**config.mk**
```make
export PLATFORM = ihp-sg13g2
export DESIGN_NAME = pixel_write_queue
export DESIGN_NICKNAME = d
export VERILOG_FILES = /design/src/rtl/pixel_write_queue.sv
export SDC_FILE = /design/constraint.sdc
export NUM_CORES = 1
export LEC_CHECK = 0
export BUFFER_PORTS_ARGS = -buffer_cell sg13g2_buf_2
export CAP_MARGIN = 15
export CORE_MARGIN = 20
export CORE_UTILIZATION = 25
export CTS_CLUSTER_SIZE = 7
export DETAILED_ROUTE_END_ITERATION = 10
export PLACE_DENSITY = 0.39
export SLEW_MARGIN = 0
export SYNTH_ARGS = -nofsm -noshare
export SYNTH_HDL_FRONTEND = slang
export SYNTH_SLANG_ARGS = --single-unit
```
**constraint.sdc**
```tcl
create_clock -name clk -period 2.65 [get_ports clk]
set_clock_uncertainty 0.15 [all_clocks]
set_input_delay 0.1325 -clock clk [delete_from_list [all_inputs] [get_ports clk]]
set_output_delay 0.1325 -clock clk [all_outputs]
set_load 0.1 [all_outputs]
```
**src/rtl/pixel_write_queue.sv**
```systemverilog
// Plot-stream to frame-buffer writer: range check, FIFO buffering, y*H_RES+x addressing.
// Latency: plot at edge N -> fb_we with address after edge N+1; 1 pixel/cycle sustained.
// Backpressure: fb_busy holds the output register; ready drops at DEPTH queued; rejects are counted.

module fifo #(
  parameter int W     = 8,
  parameter int DEPTH = 8
) (
  input  logic                     clk,
  input  logic                     reset,
  input  logic                     push,
  input  logic [W-1:0]             wr_dat,
  input  logic                     pop,
  output logic [W-1:0]             rd_dat,
  output logic [$clog2(DEPTH):0]   level
);
  localparam int AW = $clog2(DEPTH);
  localparam int LW = AW + 1;

  logic [W-1:0]  mem [DEPTH];
  logic [AW-1:0] wr_ptr;
  logic [AW-1:0] rd_ptr;

  // The caller never pushes when full or pops when empty.
  always_ff @(posedge clk) begin
    if (reset) begin
      wr_ptr <= '0;
      rd_ptr <= '0;
      level  <= '0;
    end else begin
      if (push) wr_ptr <= wr_ptr + AW'(1);
      if (pop)  rd_ptr <= rd_ptr + AW'(1);
      level <= level + LW'(push) - LW'(pop);
    end
  end

  always_ff @(posedge clk) begin
    if (push) mem[wr_ptr] <= wr_dat;
  end

  assign rd_dat = mem[rd_ptr];
endmodule

module pixel_write_queue #(
  parameter int DEPTH = 8,
  parameter int H_RES = 320,
  parameter int V_RES = 240
) (
  input  logic                     clk,
  input  logic                     reset,
  input  logic [8:0]               x,
  input  logic [7:0]               y,
  input  logic [11:0]              c,
  input  logic                     plot,
  output logic                     ready,
  output logic [16:0]              fb_addr,
  output logic [11:0]              fb_data,
  output logic                     fb_we,
  input  logic                     fb_busy,
  output logic [$clog2(DEPTH):0]   level,
  output logic [7:0]               ovf_count,
  output logic [7:0]               oob_count
);
  localparam int LW = $clog2(DEPTH) + 1;

  typedef struct packed {
    logic [8:0]  x;
    logic [7:0]  y;
    logic [11:0] c;
  } pix_t;

  pix_t        in_pix;
  pix_t        head_pix;
  logic        in_range;
  logic        full;
  logic        push;
  logic        pop;
  logic        out_free;
  logic [16:0] head_addr;

  assign in_pix   = '{x: x, y: y, c: c};
  assign in_range = (x < 9'(H_RES)) && (y < 8'(V_RES));
  assign full     = (level == LW'(DEPTH));
  assign ready    = !full;
  // Full is judged on the registered level, so a same-cycle pop never admits a push.
  assign push     = plot && in_range && !full;
  assign out_free = !fb_we || !fb_busy;
  assign pop      = out_free && (level != '0);
  assign head_addr = 17'(head_pix.y) * 17'(H_RES) + 17'(head_pix.x);

  fifo #(
    .W     ($bits(pix_t)),
    .DEPTH (DEPTH)
  ) u_fifo (
    .clk    (clk),
    .reset  (reset),
    .push   (push),
    .wr_dat (in_pix),
    .pop    (pop),
    .rd_dat (head_pix),
    .level  (level)
  );

  always_ff @(posedge clk) begin
    if (reset) begin
      fb_we   <= 1'b0;
      fb_addr <= '0;
      fb_data <= '0;
    end else if (out_free) begin
      fb_we <= pop;
      if (pop) begin
        fb_addr <= head_addr;
        fb_data <= head_pix.c;
      end
    end
  end

  // Range rejects take priority, so a pixel lands in at most one counter.
  always_ff @(posedge clk) begin
    if (reset) begin
      ovf_count <= '0;
      oob_count <= '0;
    end else begin
      if (plot && !in_range && oob_count != 8'hFF)
        oob_count <= oob_count + 8'd1;
      if (plot && in_range && full && ovf_count != 8'hFF)
        ovf_count <= ovf_count + 8'd1;
    end
  end
endmodule

```
**Yosys cells after proc, flatten, opt, wreduce, memory -nomap -nowiden**

Memories as Yosys holds them, arrays and structs flattened. A register that Yosys moved wholly into a read port is not among the register bits.
Cells that the tools add are included.

- Flip-flop bits (word level): 56
- Memory bits (writable): 232
- Bits of input ports: 33
- Memories: 1
- Output and inout bits: 51

- Muxes and demuxes: 4
- Magnitude comparators: 2
- Reductions and logical operators: 15
- Multiply operators: 1
- Equality and inequality tests: 3
- Add/subtract/negate cells: 7

Memory list:

| memory | depth | width | rd ports | clocked after memory_dff | wr ports | line | RTL |
|---|---|---|---|---|---|---|---|
| u_fifo.mem | 8 | 29 | 1 | 1 | 1 | 20 | `logic [W-1:0] mem [DEPTH];` |

Operators with widths:

| operator | count |
|---|---|
| $add 17x9->17 | 1 |
| $add 8x1->8 const B | 2 |
| $ne 8x8->1 const B | 2 |
| $mul 8x3->11 const B | 1 |
| $lt 9x9->1 const B | 1 |
| $logic_and 1x1->1 | 8 |
| $lt 8x8->1 const B | 1 |
| $add 3x1->3 const B | 2 |
| $mux 3 | 2 |
| $add 4x1->4 | 1 |
| $eq 4x4->1 const B | 1 |
| $logic_not 1->1 | 4 |
| $reduce_bool 4->1 | 1 |
| $sub 4x1->4 | 1 |
| $mux 1 | 2 |
| $reduce_and 2->1 | 1 |
| $logic_or 1x1->1 | 1 |

**Depth between registers and ports, before layout**

Gate-level depths: netlist of run 1.

- Depth in word-level cells: 6
- Gate-level depth with buffers: 13
- Depth with buffers taken out: 10

**Cells and area by module**

From an unflattened synthesis of run 1, not the netlist that was laid out.

- Cell total of the unflattened synthesis: 1025
- Area total of the unflattened synthesis: 25622.8 um^2

By module, submodules not included:

| module | times used | area each (um^2) | cells each |
|---|---|---|---|
| fifo | 1 | 20531.7 | 691 |
| pixel_write_queue | 1 | 5091.1 | 334 |

**Least setup slack after synthesis of run 1**

Ideal clock, no wire load.

- Path kind: reg-to-reg
- Start point: register u_fifo.level[1]
- End point: memory u_fifo.mem[6][19] (netlist name)
- Cell stages (with the launch flop): 12
- Path buffers: 5
- Data required time: 2378 ps
- Path slack: 126 ps
- Library setup time: 122 ps
- Arrival: 2252 ps
- Period minus slack after synthesis: 2524 ps
- Path through: dfrbpq_1 -> buf_1 -> nor3_1 -> nand2_1 -> nand2b_1 -> buf_4 -> inv_1 -> nand4_1 -> buf_1 -> buf_2 -> buf_1 -> mux2_1

- Longest elaborated chain between the ends: 5

RTL lines:

| what | line | RTL |
|---|---|---|
| start, declared | 15 | `output logic [$clog2(DEPTH):0] level` |
| start signal, assigned | 33 | `level <= level + LW'(push) - LW'(pop);` |
| $eq 4x4->1 | 83 | `assign full = (level == LW'(DEPTH));` |
| $logic_not 1->1 | -- |  |
| named net ready | 55 | `output logic ready,` |
| $logic_and 1x1->1 | 86 | `assign push = plot && in_range && !full;` |
| $mux 1 | 38 | `if (push) mem[wr_ptr] <= wr_dat;` |
| $mux 1 (not written as such) | 38 |  |
| end, declared | 20 |  |

The timed path passes the listed nets, and every way through them passes these cells.

==> impl_metrics.csv, run 1 <==
group,metric,value,unit
floorplan,coreArea,0.0991,mm^2
sta,rsz0062_at_grt,"no",
final_layout,drive_gt1_share,12.7,%
grt,track_usage,5.18,%
synthesis,synth_comb_area_leader,"multiplexers",
synthesis,synth_area,0.0250,mm^2
pwr,p_per_area,504,mW/mm^2
clocking,clkTransAtPathRegs,0.02,ns
place,dp.cells,1396,
drt,wl_metal4,167,um
synthesis,synth_compound_area_share,1.78,%
synthesis,avgSynthCellArea,24.6,um^2
place,dpl.hpwl,36300,um
drt,antenna_left,0,
clocking,cts_sinks,291,
place,io_buffers,83,
grt,grt-ovfl-total,0,
final_layout,syn_to_final_growth,23.1,%
pwr,switchingPower,3.89,mW
drt,wl_per_cell,33.8,um
sta,hold_viol_final,0,
sta,drv_fanout,0,
final_layout,fin_cells,1479,
floorplan,dieArea,0.127,mm^2
min_path,hold_start,"y[5]",
final_layout,finalCoreUtilization,31.1,%
drt,viasPerCell,5.62,
grt,grt_pass1_wl,74000,um
sta,setup_violations,0,
pwr,ir_drop,7.40,mV
setup_path,ff2ff_setup_slack,0.22,ns
sta,fmax,412,MHz
final_layout,stdcell_area,0.0308,mm^2
floorplan,initial_core_util,25.3,%
synthesis,synth_warnings,1,
clocking,cts_max_path_buffers,3,
min_path,min_to,"u_fifo.mem[2][17]",
min_path,whs_path_depth,3,
clocking,cts-root-buf,"buf_16",
pwr,p_int,11.6,mW
min_path,hp-class,"primary input to flip-flop",
floorplan,ios,84,
floorplan,die_h,356,um
setup_path,r2r-end,"fb_addr[14]",
clocking,cts_tree,"done",
drt,highest_layer,"Metal4",
drt,finalWirelength,50000,um
sta,worst_pin_slew,0.465,ns
outcome,run_status,"finished clean",
pwr,clkPwrFrac,30.0,%
pwr,report.power.total,15.5,mW
setup_path,cp-start-kind,"flip-flop",
clocking,htreeDepth,3,
sta,report.final.slew_viol_count,0,
grt,grt_max_degree,9,
drt,first_iter_violations,197,
sta,fin_crit,2.43,ns
setup_path,cp-end-kind,"flip-flop",
place,place_area,0.0278,mm^2
synthesis,muxShareOfSynthArea,27.8,%
clocking,clk_latency,0.28,ns
pwr,p_leak,4460,nW
setup_path,rr_worst_depth,11,
pwr,switching_share,25.0,%
setup_path,path_class,"flip-flop to flip-flop",
synthesis,ys_types,38,
pwr,seqPwrFrac,46.7,%
synthesis,synth-xor-area-share,2.03,%
floorplan,die_w,356,um
drt,wl_metal2,24500,um
synthesis,postSynthCellCount,1018,
synthesis,ys_ff_latch,291,
setup_path,path_max_fanout,8,
grt,grt_pass1_vias,9479,
sta,fin_crit_sh,91.6,%
clocking,cts_buffers,51,
place,gp_congestion,0.489,
sta,finalSetupTns,0,ns
floorplan,rows,83,
grt,antenna_found_initial,0,
setup_path,required,2.66,ns
synthesis,synthSimpleGateAreaFrac,6.90,%
drt,drt_drc_violations_left,0,
drt,via_count,8315,
pwr,pwr-share-comb,23.4,%
floorplan,num_tap_cells,0,
final_layout,num_antenna_cells,0,
setup_path,arrival,2.44,ns
synthesis,ys_seq_area_share,57.0,%
drt,first_pass_iters,4,
final_layout,fillers,6335,
sta,max_slew_margin,81.5,%
final_layout,final_nets,1507,
drt,dr_wl_metal3,25300,um
run,drv_cap,0,
==> synthesized netlist by cell type, drive strengths merged <==
cell type | instances | area, um^2
dfrbpq | 291 | 14300
mux2 | 262 | 4760
buf | 104 | 1020
nor2 | 91 | 664
mux4 | 58 | 2210
nor3 | 35 | 332
nand2 | 30 | 218
a21oi | 20 | 187
xnor2 | 20 | 290
inv | 18 | 98.0
nand3 | 15 | 136
xor2 | 15 | 218
o21ai | 14 | 127
and2 | 6 | 56.2
a221oi | 5 | 72.6
nand4 | 5 | 54.4
nand3b | 4 | 50.8
nor4 | 4 | 43.5
or2 | 4 | 36.3
a22oi | 3 | 32.5
nor2b | 3 | 27.2
or4 | 3 | 45.4
a21o | 2 | 25.4
and4 | 2 | 29.0
and3 | 1 | 12.7
nand2b | 1 | 9.07
or3 | 1 | 12.7
tiehi | 1 | 7.26
==> layer usage <==
layer | track usage (%) | up-vias
Metal5 | 0 | -
Metal1 | - | 4527
Metal2 | 11.1 | 3762
Metal4 | 0 | 0
Metal3 | 9.69 | 26
==> cells by family after synthesis <==
group                  Yosys count
multiplexers                   320
flip-flops                     291
AND/OR/NAND/NOR                205
buffers and inverters          122
AO/OA/AOI/OAI                   44
XOR/XNOR                        35
other                            1
==> worst max-delay path, stage by stage (launching register included) <==
cell and delay, ns:
dfrbpq_2 0.29, buf_2 0.20, buf_2 0.18, mux2_1 0.28, inv_1 0.15, or4_1 0.14, nand4_1 0.15, nor3_2 0.21
and2_2 0.16, a22oi_1 0.08, and4_1 0.12, or4_1 0.20
==> power by group through the flow <==
| stage | clock network (mW) | registers, mW | logic, mW |
|---|---|---|---|
| after floorplan | 0 | 7.91 | 2.23 |
| after global placement | 0 | 7.31 | 3.67 |
| after detailed placement | 0 | 7.31 | 3.67 |
| after CTS | 4.74 | 7.26 | 3.71 |
| after global routing | 4.90 | 7.31 | 4.00 |
| final | 4.65 | 7.25 | 3.63 |
==> layout by cell type, fill, tap and decap left out, drive strengths merged, types with 5 or more instances in the layout <==
cell type | Yosys | layout
a21oi | 20 | 20
dfrbpq | 291 | 291
o21ai | 14 | 14
nor3 | 35 | 35
inv | 18 | 18
tiehi | 1 | 291
dlygate4sd3 | 0 | 25
a221oi | 5 | 5
and2 | 6 | 6
mux4 | 58 | 58
xor2 | 15 | 15
xnor2 | 20 | 20
nand3 | 15 | 15
nor2 | 91 | 91
buf | 104 | 250
nand2 | 30 | 30
mux2 | 262 | 262
nand4 | 5 | 5
==> through the flow <==
stage                     hold WS [ns]  worst slack, ns
after floorplan                  0.132            0.126
after global placement           0.142            0.120
after detailed placement         0.144           0.0710
after CTS                       0.0198           0.0642
after global routing            0.0282           0.0621
final                           0.0801            0.223
==> sequential cells by signal (all words and copies together), names as in the netlist, named ones only <==
| name | flops |
|---|---|
| u_fifo.mem | 232 |
| fb_addr | 17 |
| fb_data | 12 |
| oob_count | 8 |
| ovf_count | 8 |
| u_fifo.level | 4 |
| u_fifo.rd_ptr | 3 |
| u_fifo.wr_ptr | 3 |
| fb_we | 1 |
==> worst max-delay path by stage <==
| stage | startpoint | cells past startpoint | end |
|---|---|---|---|
| floorplan | u_fifo.level[1] | 11 | u_fifo.mem[6][19] |
| global placement | flip-flop | 11 | fb_addr[14] |
| detailed placement | flip-flop | 11 | fb_addr[14] |
| CTS | flip-flop | 11 | fb_addr[14] |
| global route | flip-flop | 11 | fb_addr[14] |
| finish | flip-flop | 11 | fb_addr[14] |
==> final cells by class <==
cell class | count | area [um^2] | area share [%]
Tie cell | 291 | 2110 | 6.85
Multi-Input combinational cell | 604 | 9650 | 31.3
Sequential cell | 291 | 14300 | 46.3
Inverter | 18 | 98.0 | 0.318
Timing Repair Buffer | 217 | 2100 | 6.80
Clock buffer | 58 | 2610 | 8.47
==> what timing repair did <==
item                                    CTS  global route
endpoints found under the setup margin    0             3
endpoints found under the hold margin   180             0
resized for setup                         0             1
setup buffers                             0             0
hold buffers                             25             0
(Power assumes the default switching activity.)
==> inputs of run 2 (changes only) <==
--- a/config.mk
+++ b/config.mk
@@ -8,3 +8,2 @@
 export BUFFER_PORTS_ARGS = -buffer_cell sg13g2_buf_2
-export CAP_MARGIN = 15
 export CORE_MARGIN = 20
==> constraint.sdc (replaced) <==
create_clock -name clk -period 2.65 [get_ports clk]
set_clock_uncertainty 0.15 [all_clocks]
set_input_delay 0.53 -clock clk [delete_from_list [all_inputs] [get_ports clk]]
set_output_delay 0.53 -clock clk [all_outputs]
set_load 0.1 [all_outputs]
==> run 2 against run 1 <==
  * Critical path depth grew 1
  * Count of clock-buffer cells in the layout is the same
  * First-iteration DRC count increased by 2.5%
  * Sequential power is essentially flat
  * Via count shrank 1.0%
  * Combinational power is essentially flat
  * Maximum frequency is 1.6% higher
  * Clock power hardly changed
  * Non-clock buffer count decreased by 17
  * Highest routed layer unchanged
  * Final area is 0.46% lower
  * Critical endpoint unchanged
  * Worst hold slack improved by 0.060 ns
==> impl_metrics.csv, run 2 (synthesis gave the netlist of run 1 again) <==
group,metric,value,unit
min_path,hold_start,"fb_addr[9]",
floorplan,ios,84,
pwr,p_leak,4470,nW
grt,grt-ovfl-total,0,
sta,rsz0062_at_grt,"no",
setup_path,worst-path-buf-inv,4,
final_layout,fillers,6322,
run,drv_cap,0,
sta,fmax,419,MHz
drt,wl_per_cell,34.0,um
clocking,cts_setup_buffers,0,
sta,hold_viol_final,0,
floorplan,num_tap_cells,0,
min_path,min_to,"fb_addr[9]",
setup_path,crit_chain,"buf_8 > buf_2 > buf_2 > mux2_1 > inv_1 > o21ai_1 > nand4_1 > nor3_2 > and2_2 > a22oi_1 > and4_1 > or4_1",
clocking,cts_sinks,291,
floorplan,die_h,356,um
floorplan,rows,83,
grt,grt_pass1_vias,9207,
sta,setup_violations,0,
final_layout,reg_top3,"u_fifo.mem: 232 flops, fb_addr: 17 flops, fb_data: 12 flops",
min_path,whs_path_depth,2,
floorplan,initial_core_util,25.3,%
final_layout,syn_to_final_growth,22.6,%
place,dpl.hpwl,36000,um
final_layout,multi_input_area,0.00965,mm^2
sta,max_slew_margin,81.2,%
drt,first_iter_violations,202,
clocking,cts_tree,"done",
clocking,post_cts_resized,0,
setup_path,crit_slowest_cell,"mux2_1",
drt,drt_drc_violations_left,0,
final_layout,final_nets,1490,
drt,antenna_left,0,
setup_path,r2r-end,"fb_addr[14]",
floorplan,dieArea,0.127,mm^2
grt,track_usage,5.13,%
drt,via_count,8231,
sta,fin_crit,2.39,ns
setup_path,arrival,2.40,ns
setup_path,required,2.66,ns
setup_path,cpMostUsedCell,"buf_2",
clocking,cts_buffers,51,
clocking,htreeDepth,3,
final_layout,ff_latch_area,0.0143,mm^2
sta,drv_fanout,0,
sta,finalSetupTns,0,ns
final_layout,stdcell_area,0.0307,mm^2
pwr,p_per_area,506,mW/mm^2
floorplan,die_w,356,um
final_layout,regMostFlops,"u_fifo.mem",
setup_path,ff2ff_setup_slack,0.26,ns
clocking,clk_latency,0.28,ns
setup_path,max_stage_delay,0.24,ns
sta,report.final.slew_viol_count,0,
drt,viasPerCell,5.63,
setup_path,cp-start-kind,"flip-flop",
min_path,hp-class,"flip-flop to flip-flop",
outcome,run_status,"finished clean",
clocking,clkTransAtPathRegs,0.02,ns
floorplan,coreArea,0.0991,mm^2
sta,worst_pin_slew,0.470,ns
drt,finalWirelength,49700,um
drt,first_pass_iters,4,
clocking,cts_max_path_buffers,3,
place,place_area,0.0281,mm^2
setup_path,path_max_fanout,8,
place,io_buffers,83,
final_layout,largest_reg_flops,232,
final_layout,drive_gt1_share,13.6,%
pwr,ir_drop,4.96,mV
final_layout,finalCoreUtilization,31.0,%
place,gp_congestion,0.490,
setup_path,path_class,"flip-flop to flip-flop",
setup_path,cp-end-kind,"flip-flop",
setup_path,path_delay_family,"simple AND/OR/NAND/NOR gates",
final_layout,num_antenna_cells,0,
clocking,cts-root-buf,"buf_16",
final_layout,final_cell_mix,"291 x dfrbpq_1, 291 x tiehi, 260 x mux2_1",
setup_path,rr_worst_depth,12,
grt,antenna_found_initial,0,
grt,grt_max_degree,9,
sta,fin_crit_sh,90.1,%
grt,grt_pass1_wl,72600,um
clocking,holdBufCountCts,0,
## run 2: how the worst max path moves through the flow
stage	from	end	cells after the start
global route	flip-flop	fb_addr[14]	12
detailed placement	x[7]	u_fifo.mem[2][18]	9
CTS	flip-flop	fb_addr[14]	12
global placement	x[7]	u_fifo.mem[2][17]	9
finish	flip-flop	fb_addr[14]	12
floorplan	u_fifo.level[1]	u_fifo.mem[6][19]	11
## run 2: cell type report
class / count / share of cell area, %
inverter: 18 / 0.319
multi-input combinational: 604 / 31.4
tie: 291 / 6.88
clock buffer: 58 / 8.50
timing repair buffer: 200 / 6.38
sequential: 291 / 46.5
## run 2: through the flow
stage                     total power, mW  cells  worst slack, ns  hold WS [ns]
after global placement               11.0   1404            0.154         0.142
after global routing                 16.2   1462           0.0830         0.157
after floorplan                      10.1   1308            0.126         0.149
after detailed placement             11.0   1404            0.176         0.138
after CTS                            15.7   1462            0.281         0.146
final                                15.5   1462            0.262         0.140
## run 2: layer usage
layer	track usage (%)	vias to the layer above	wire [um]
Metal1	-	4507	-
Metal2	10.8	3703	23900
Metal3	9.76	21	25700
Metal4	0	0	76
Metal5	0	-	0
## run 2: report_power, final
part | switching, mW | total (mW) | internal (mW)
logic | 2.13 | 3.62 | 1.49
registers | 0.257 | 7.25 | 6.99
clock network | 1.49 | 4.64 | 3.15
## run 2: worst register-to-register path, stage by stage, from the launching register on
cell	delay [ns]
dfrbpq_1	0.20
buf_8	0.11
buf_2	0.14
buf_2	0.20
mux2_1	0.24
inv_1	0.14
o21ai_1	0.14
nand4_1	0.21
nor3_2	0.21
and2_2	0.16
a22oi_1	0.07
and4_1	0.11
or4_1	0.20
==> inputs of run 3 (changes only) <==
- CORE_ASPECT_RATIO: not set -> 1.1
- SETUP_SLACK_MARGIN: not set -> 0.2
==> run 3 against run 2 <==
  * Combinational power barely moved
  * Sequential power about the same
  * Wire length decreased by 0.65%
  * Final cell count down 0.48%
  * Global-route usage about the same
  * Maximum frequency is 4.0% higher
  * Non-clock buffer count decreased by 7
  * Sequential cell count is the same
  * Setup slack improved by 0.091 ns
  * Die area is essentially flat
  * Register-to-register slack improved by 0.09 ns
  * Critical endpoint unchanged
  * Largest cell class unchanged
  * Largest power group unchanged
==> impl_metrics.csv, run 3 (synthesis gave the netlist of run 1 again) <==
group,metric,value,unit
drt,wl_metal2,24800,um
pwr,switchingPower,3.89,mW
final_layout,layout_commonest_cell,"tiehi",
sta,hold_viol_final,0,
drt,via_count,8181,
setup_path,required,2.66,ns
place,pre_cts_ws,0.142,ns
outcome,run_status,"finished clean",
drt,wl_metal4,77,um
pwr,ir_drop,7.07,mV
clocking,cts_setup_buffers,0,
sta,setup_violations,0,
sta,drv_fanout,0,
floorplan,initial_core_util,25.3,%
sta,rsz0062_at_grt,"no",
final_layout,reg_top3,"u_fifo.mem: 232 flops, fb_addr: 17 flops, fb_data: 12 flops",
place,dpl.hpwl,36200,um
clocking,holdBufCountCts,0,
pwr,p_per_area,510,mW/mm^2
floorplan,coreArea,0.0991,mm^2
clocking,clk_latency,0.28,ns
setup_path,max_stage_delay,0.25,ns
sta,fmax,435,MHz
setup_path,ff2ff_setup_slack,0.35,ns
final_layout,regMostFlops,"u_fifo.mem",
setup_path,cp-start-kind,"flip-flop",
drt,drt_drc_violations_left,0,
setup_path,arrival,2.31,ns
final_layout,syn_to_final_growth,21.8,%
clocking,cts_sinks,291,
setup_path,path_class,"flip-flop to flip-flop",
drt,wl_per_cell,33.9,um
setup_path,setup.worst_path.end,"fb_addr[14]",
floorplan,ios,84,
clocking,cts_max_path_buffers,3,
grt,grt-ovfl-total,0,
sta,fin_crit_sh,86.7,%
setup_path,crit_chain,"buf_8 > buf_4 > mux4_1 > mux2_2 > and2_1 > o21ai_1 > nand4_1 > nor3_2 > and2_2 > a22oi_1 > and4_1 > or4_1",
final_layout,finalCoreUtilization,30.8,%
pwr,pwr-share-comb,23.4,%
floorplan,rows,87,
pwr,p_int,11.7,mW
setup_path,path_max_fanout,8,
final_layout,final_cell_mix,"291 x tiehi, 290 x dfrbpq_1, 258 x mux2_1",
drt,first_iter_violations,201,
sta,finalSetupTns,0,ns
grt,grt_pass1_wl,72800,um
floorplan,dieArea,0.127,mm^2
pwr,clkPwrFrac,29.9,%
sta,worst_pin_slew,0.440,ns
floorplan,die_h,372,um
clocking,htreeDepth,3,
grt,grt_max_degree,9,
setup_path,cp-end-kind,"flip-flop",
final_layout,fin_cells,1455,
run,drv_cap,0,
pwr,seqPwrFrac,46.7,%
clocking,cts-root-buf,"buf_16",
clocking,cts_buffers,51,
final_layout,num_antenna_cells,0,
floorplan,die_w,342,um
grt,track_usage,5.12,%
setup_path,crit_slowest_cell,"mux4_1",
drt,finalWirelength,49400,um
final_layout,fillers,6350,
pwr,switching_share,25.0,%
setup_path,rr_worst_depth,12,
sta,worst_slack,0.353,ns
pwr,p_leak,4480,nW
sta,report.final.slew_viol_count,0,
grt,antenna_found_initial,0,
place,io_buffers,83,
final_layout,largest_reg_flops,232,
final_layout,final_nets,1483,
final_layout,drive_gt1_share,13.5,%
drt,first_pass_iters,4,
place,dp.cells,1397,
drt,dr_wl_metal3,24500,um
drt,viasPerCell,5.62,
place,gp_congestion,0.486,
min_path,hp-class,"flip-flop to flip-flop",
sta,max_slew_margin,82.4,%
clocking,clkTransAtPathRegs,0.02,ns
clocking,post_cts_resized,0,
sta,fin_crit,2.30,ns
floorplan,num_tap_cells,0,
clocking,cts_tree,"done",
grt,grt_pass1_vias,9283,
drt,antenna_left,0,
setup_path,r2r-end,"fb_addr[14]",
run 3: cell count changes in the layout (fill, tap and decap cells not counted):
| cell | change |
|---|---|
| buf_4 | -12 |
| buf_2 | +9 |
| buf_8 | -4 |
| mux2_1 | -2 |
| mux2_2 | +2 |
| dfrbpq_1 | -1 |
| dfrbpq_2 | +1 |
| nand2_1 | -1 |
| nand2_2 | +1 |
run 3: worst max-delay path: cells and delay by family, from the launching register on:
kind	cells	cell delay [ns]
compound gates	2	0.12
simple gates	6	0.96
mux	2	0.47
flops	1	0.19
buf+inv	2	0.27
run 3: routing by layer:
layer,part of all wire [%],up-vias,GRT usage [%]
Metal4,0.16,0,0
Metal1,-,4491,-
Metal5,0,-,0
Metal2,50,3678,11.5
Metal3,50,12,9.21
run 3: worst min path at each step:
| stage | startpoint | endpoint | slack (ns) | depth (start not counted) |
|---|---|---|---|---|
| floorplan | u_fifo.mem[4][0] | u_fifo.mem[4][0] | 0.15 | 1 |
| global route | fb_addr[9] | fb_addr[9] | 0.16 | 2 |
| finish | fb_addr[7] | fb_addr[7] | 0.14 | 2 |
| CTS | fb_addr[7] | fb_addr[7] | 0.15 | 2 |
| global placement | fb_addr[9] | fb_addr[9] | 0.14 | 2 |
| detailed placement | fb_addr[7] | fb_addr[7] | 0.14 | 2 |
run 3: per-stage QoR:
stage                     instance area, um^2  power (mW)  hold slack [ns]
final                                   30500        15.6            0.140
after global routing                    30500        16.3            0.162
after CTS                               30500        15.7            0.146
after detailed placement                27900        11.0            0.138
after global placement                  27900        11.0            0.136
after floorplan                         27100        10.1            0.149
run 3: power groups by stage:
| stage | clock network, mW | logic [mW] | registers, mW |
|---|---|---|---|
| 2_1_floorplan | 0 | 2.23 | 7.91 |
| 3_3_place_gp | 0 | 3.70 | 7.32 |
| 3_5_place_dp | 0 | 3.69 | 7.32 |
| 4_1_cts | 4.74 | 3.71 | 7.28 |
| 5_1_grt | 4.93 | 4.00 | 7.33 |
| 6_report | 4.66 | 3.63 | 7.26 |
run 3: layout make-up:
class	count	area [um^2]	area share, %
multi-input combinational	604	9650	31.7
sequential	291	14300	46.7
tie	291	2110	6.92
timing repair buffer	193	1770	5.80
clock buffer	58	2610	8.55
inverter	18	98.0	0.321
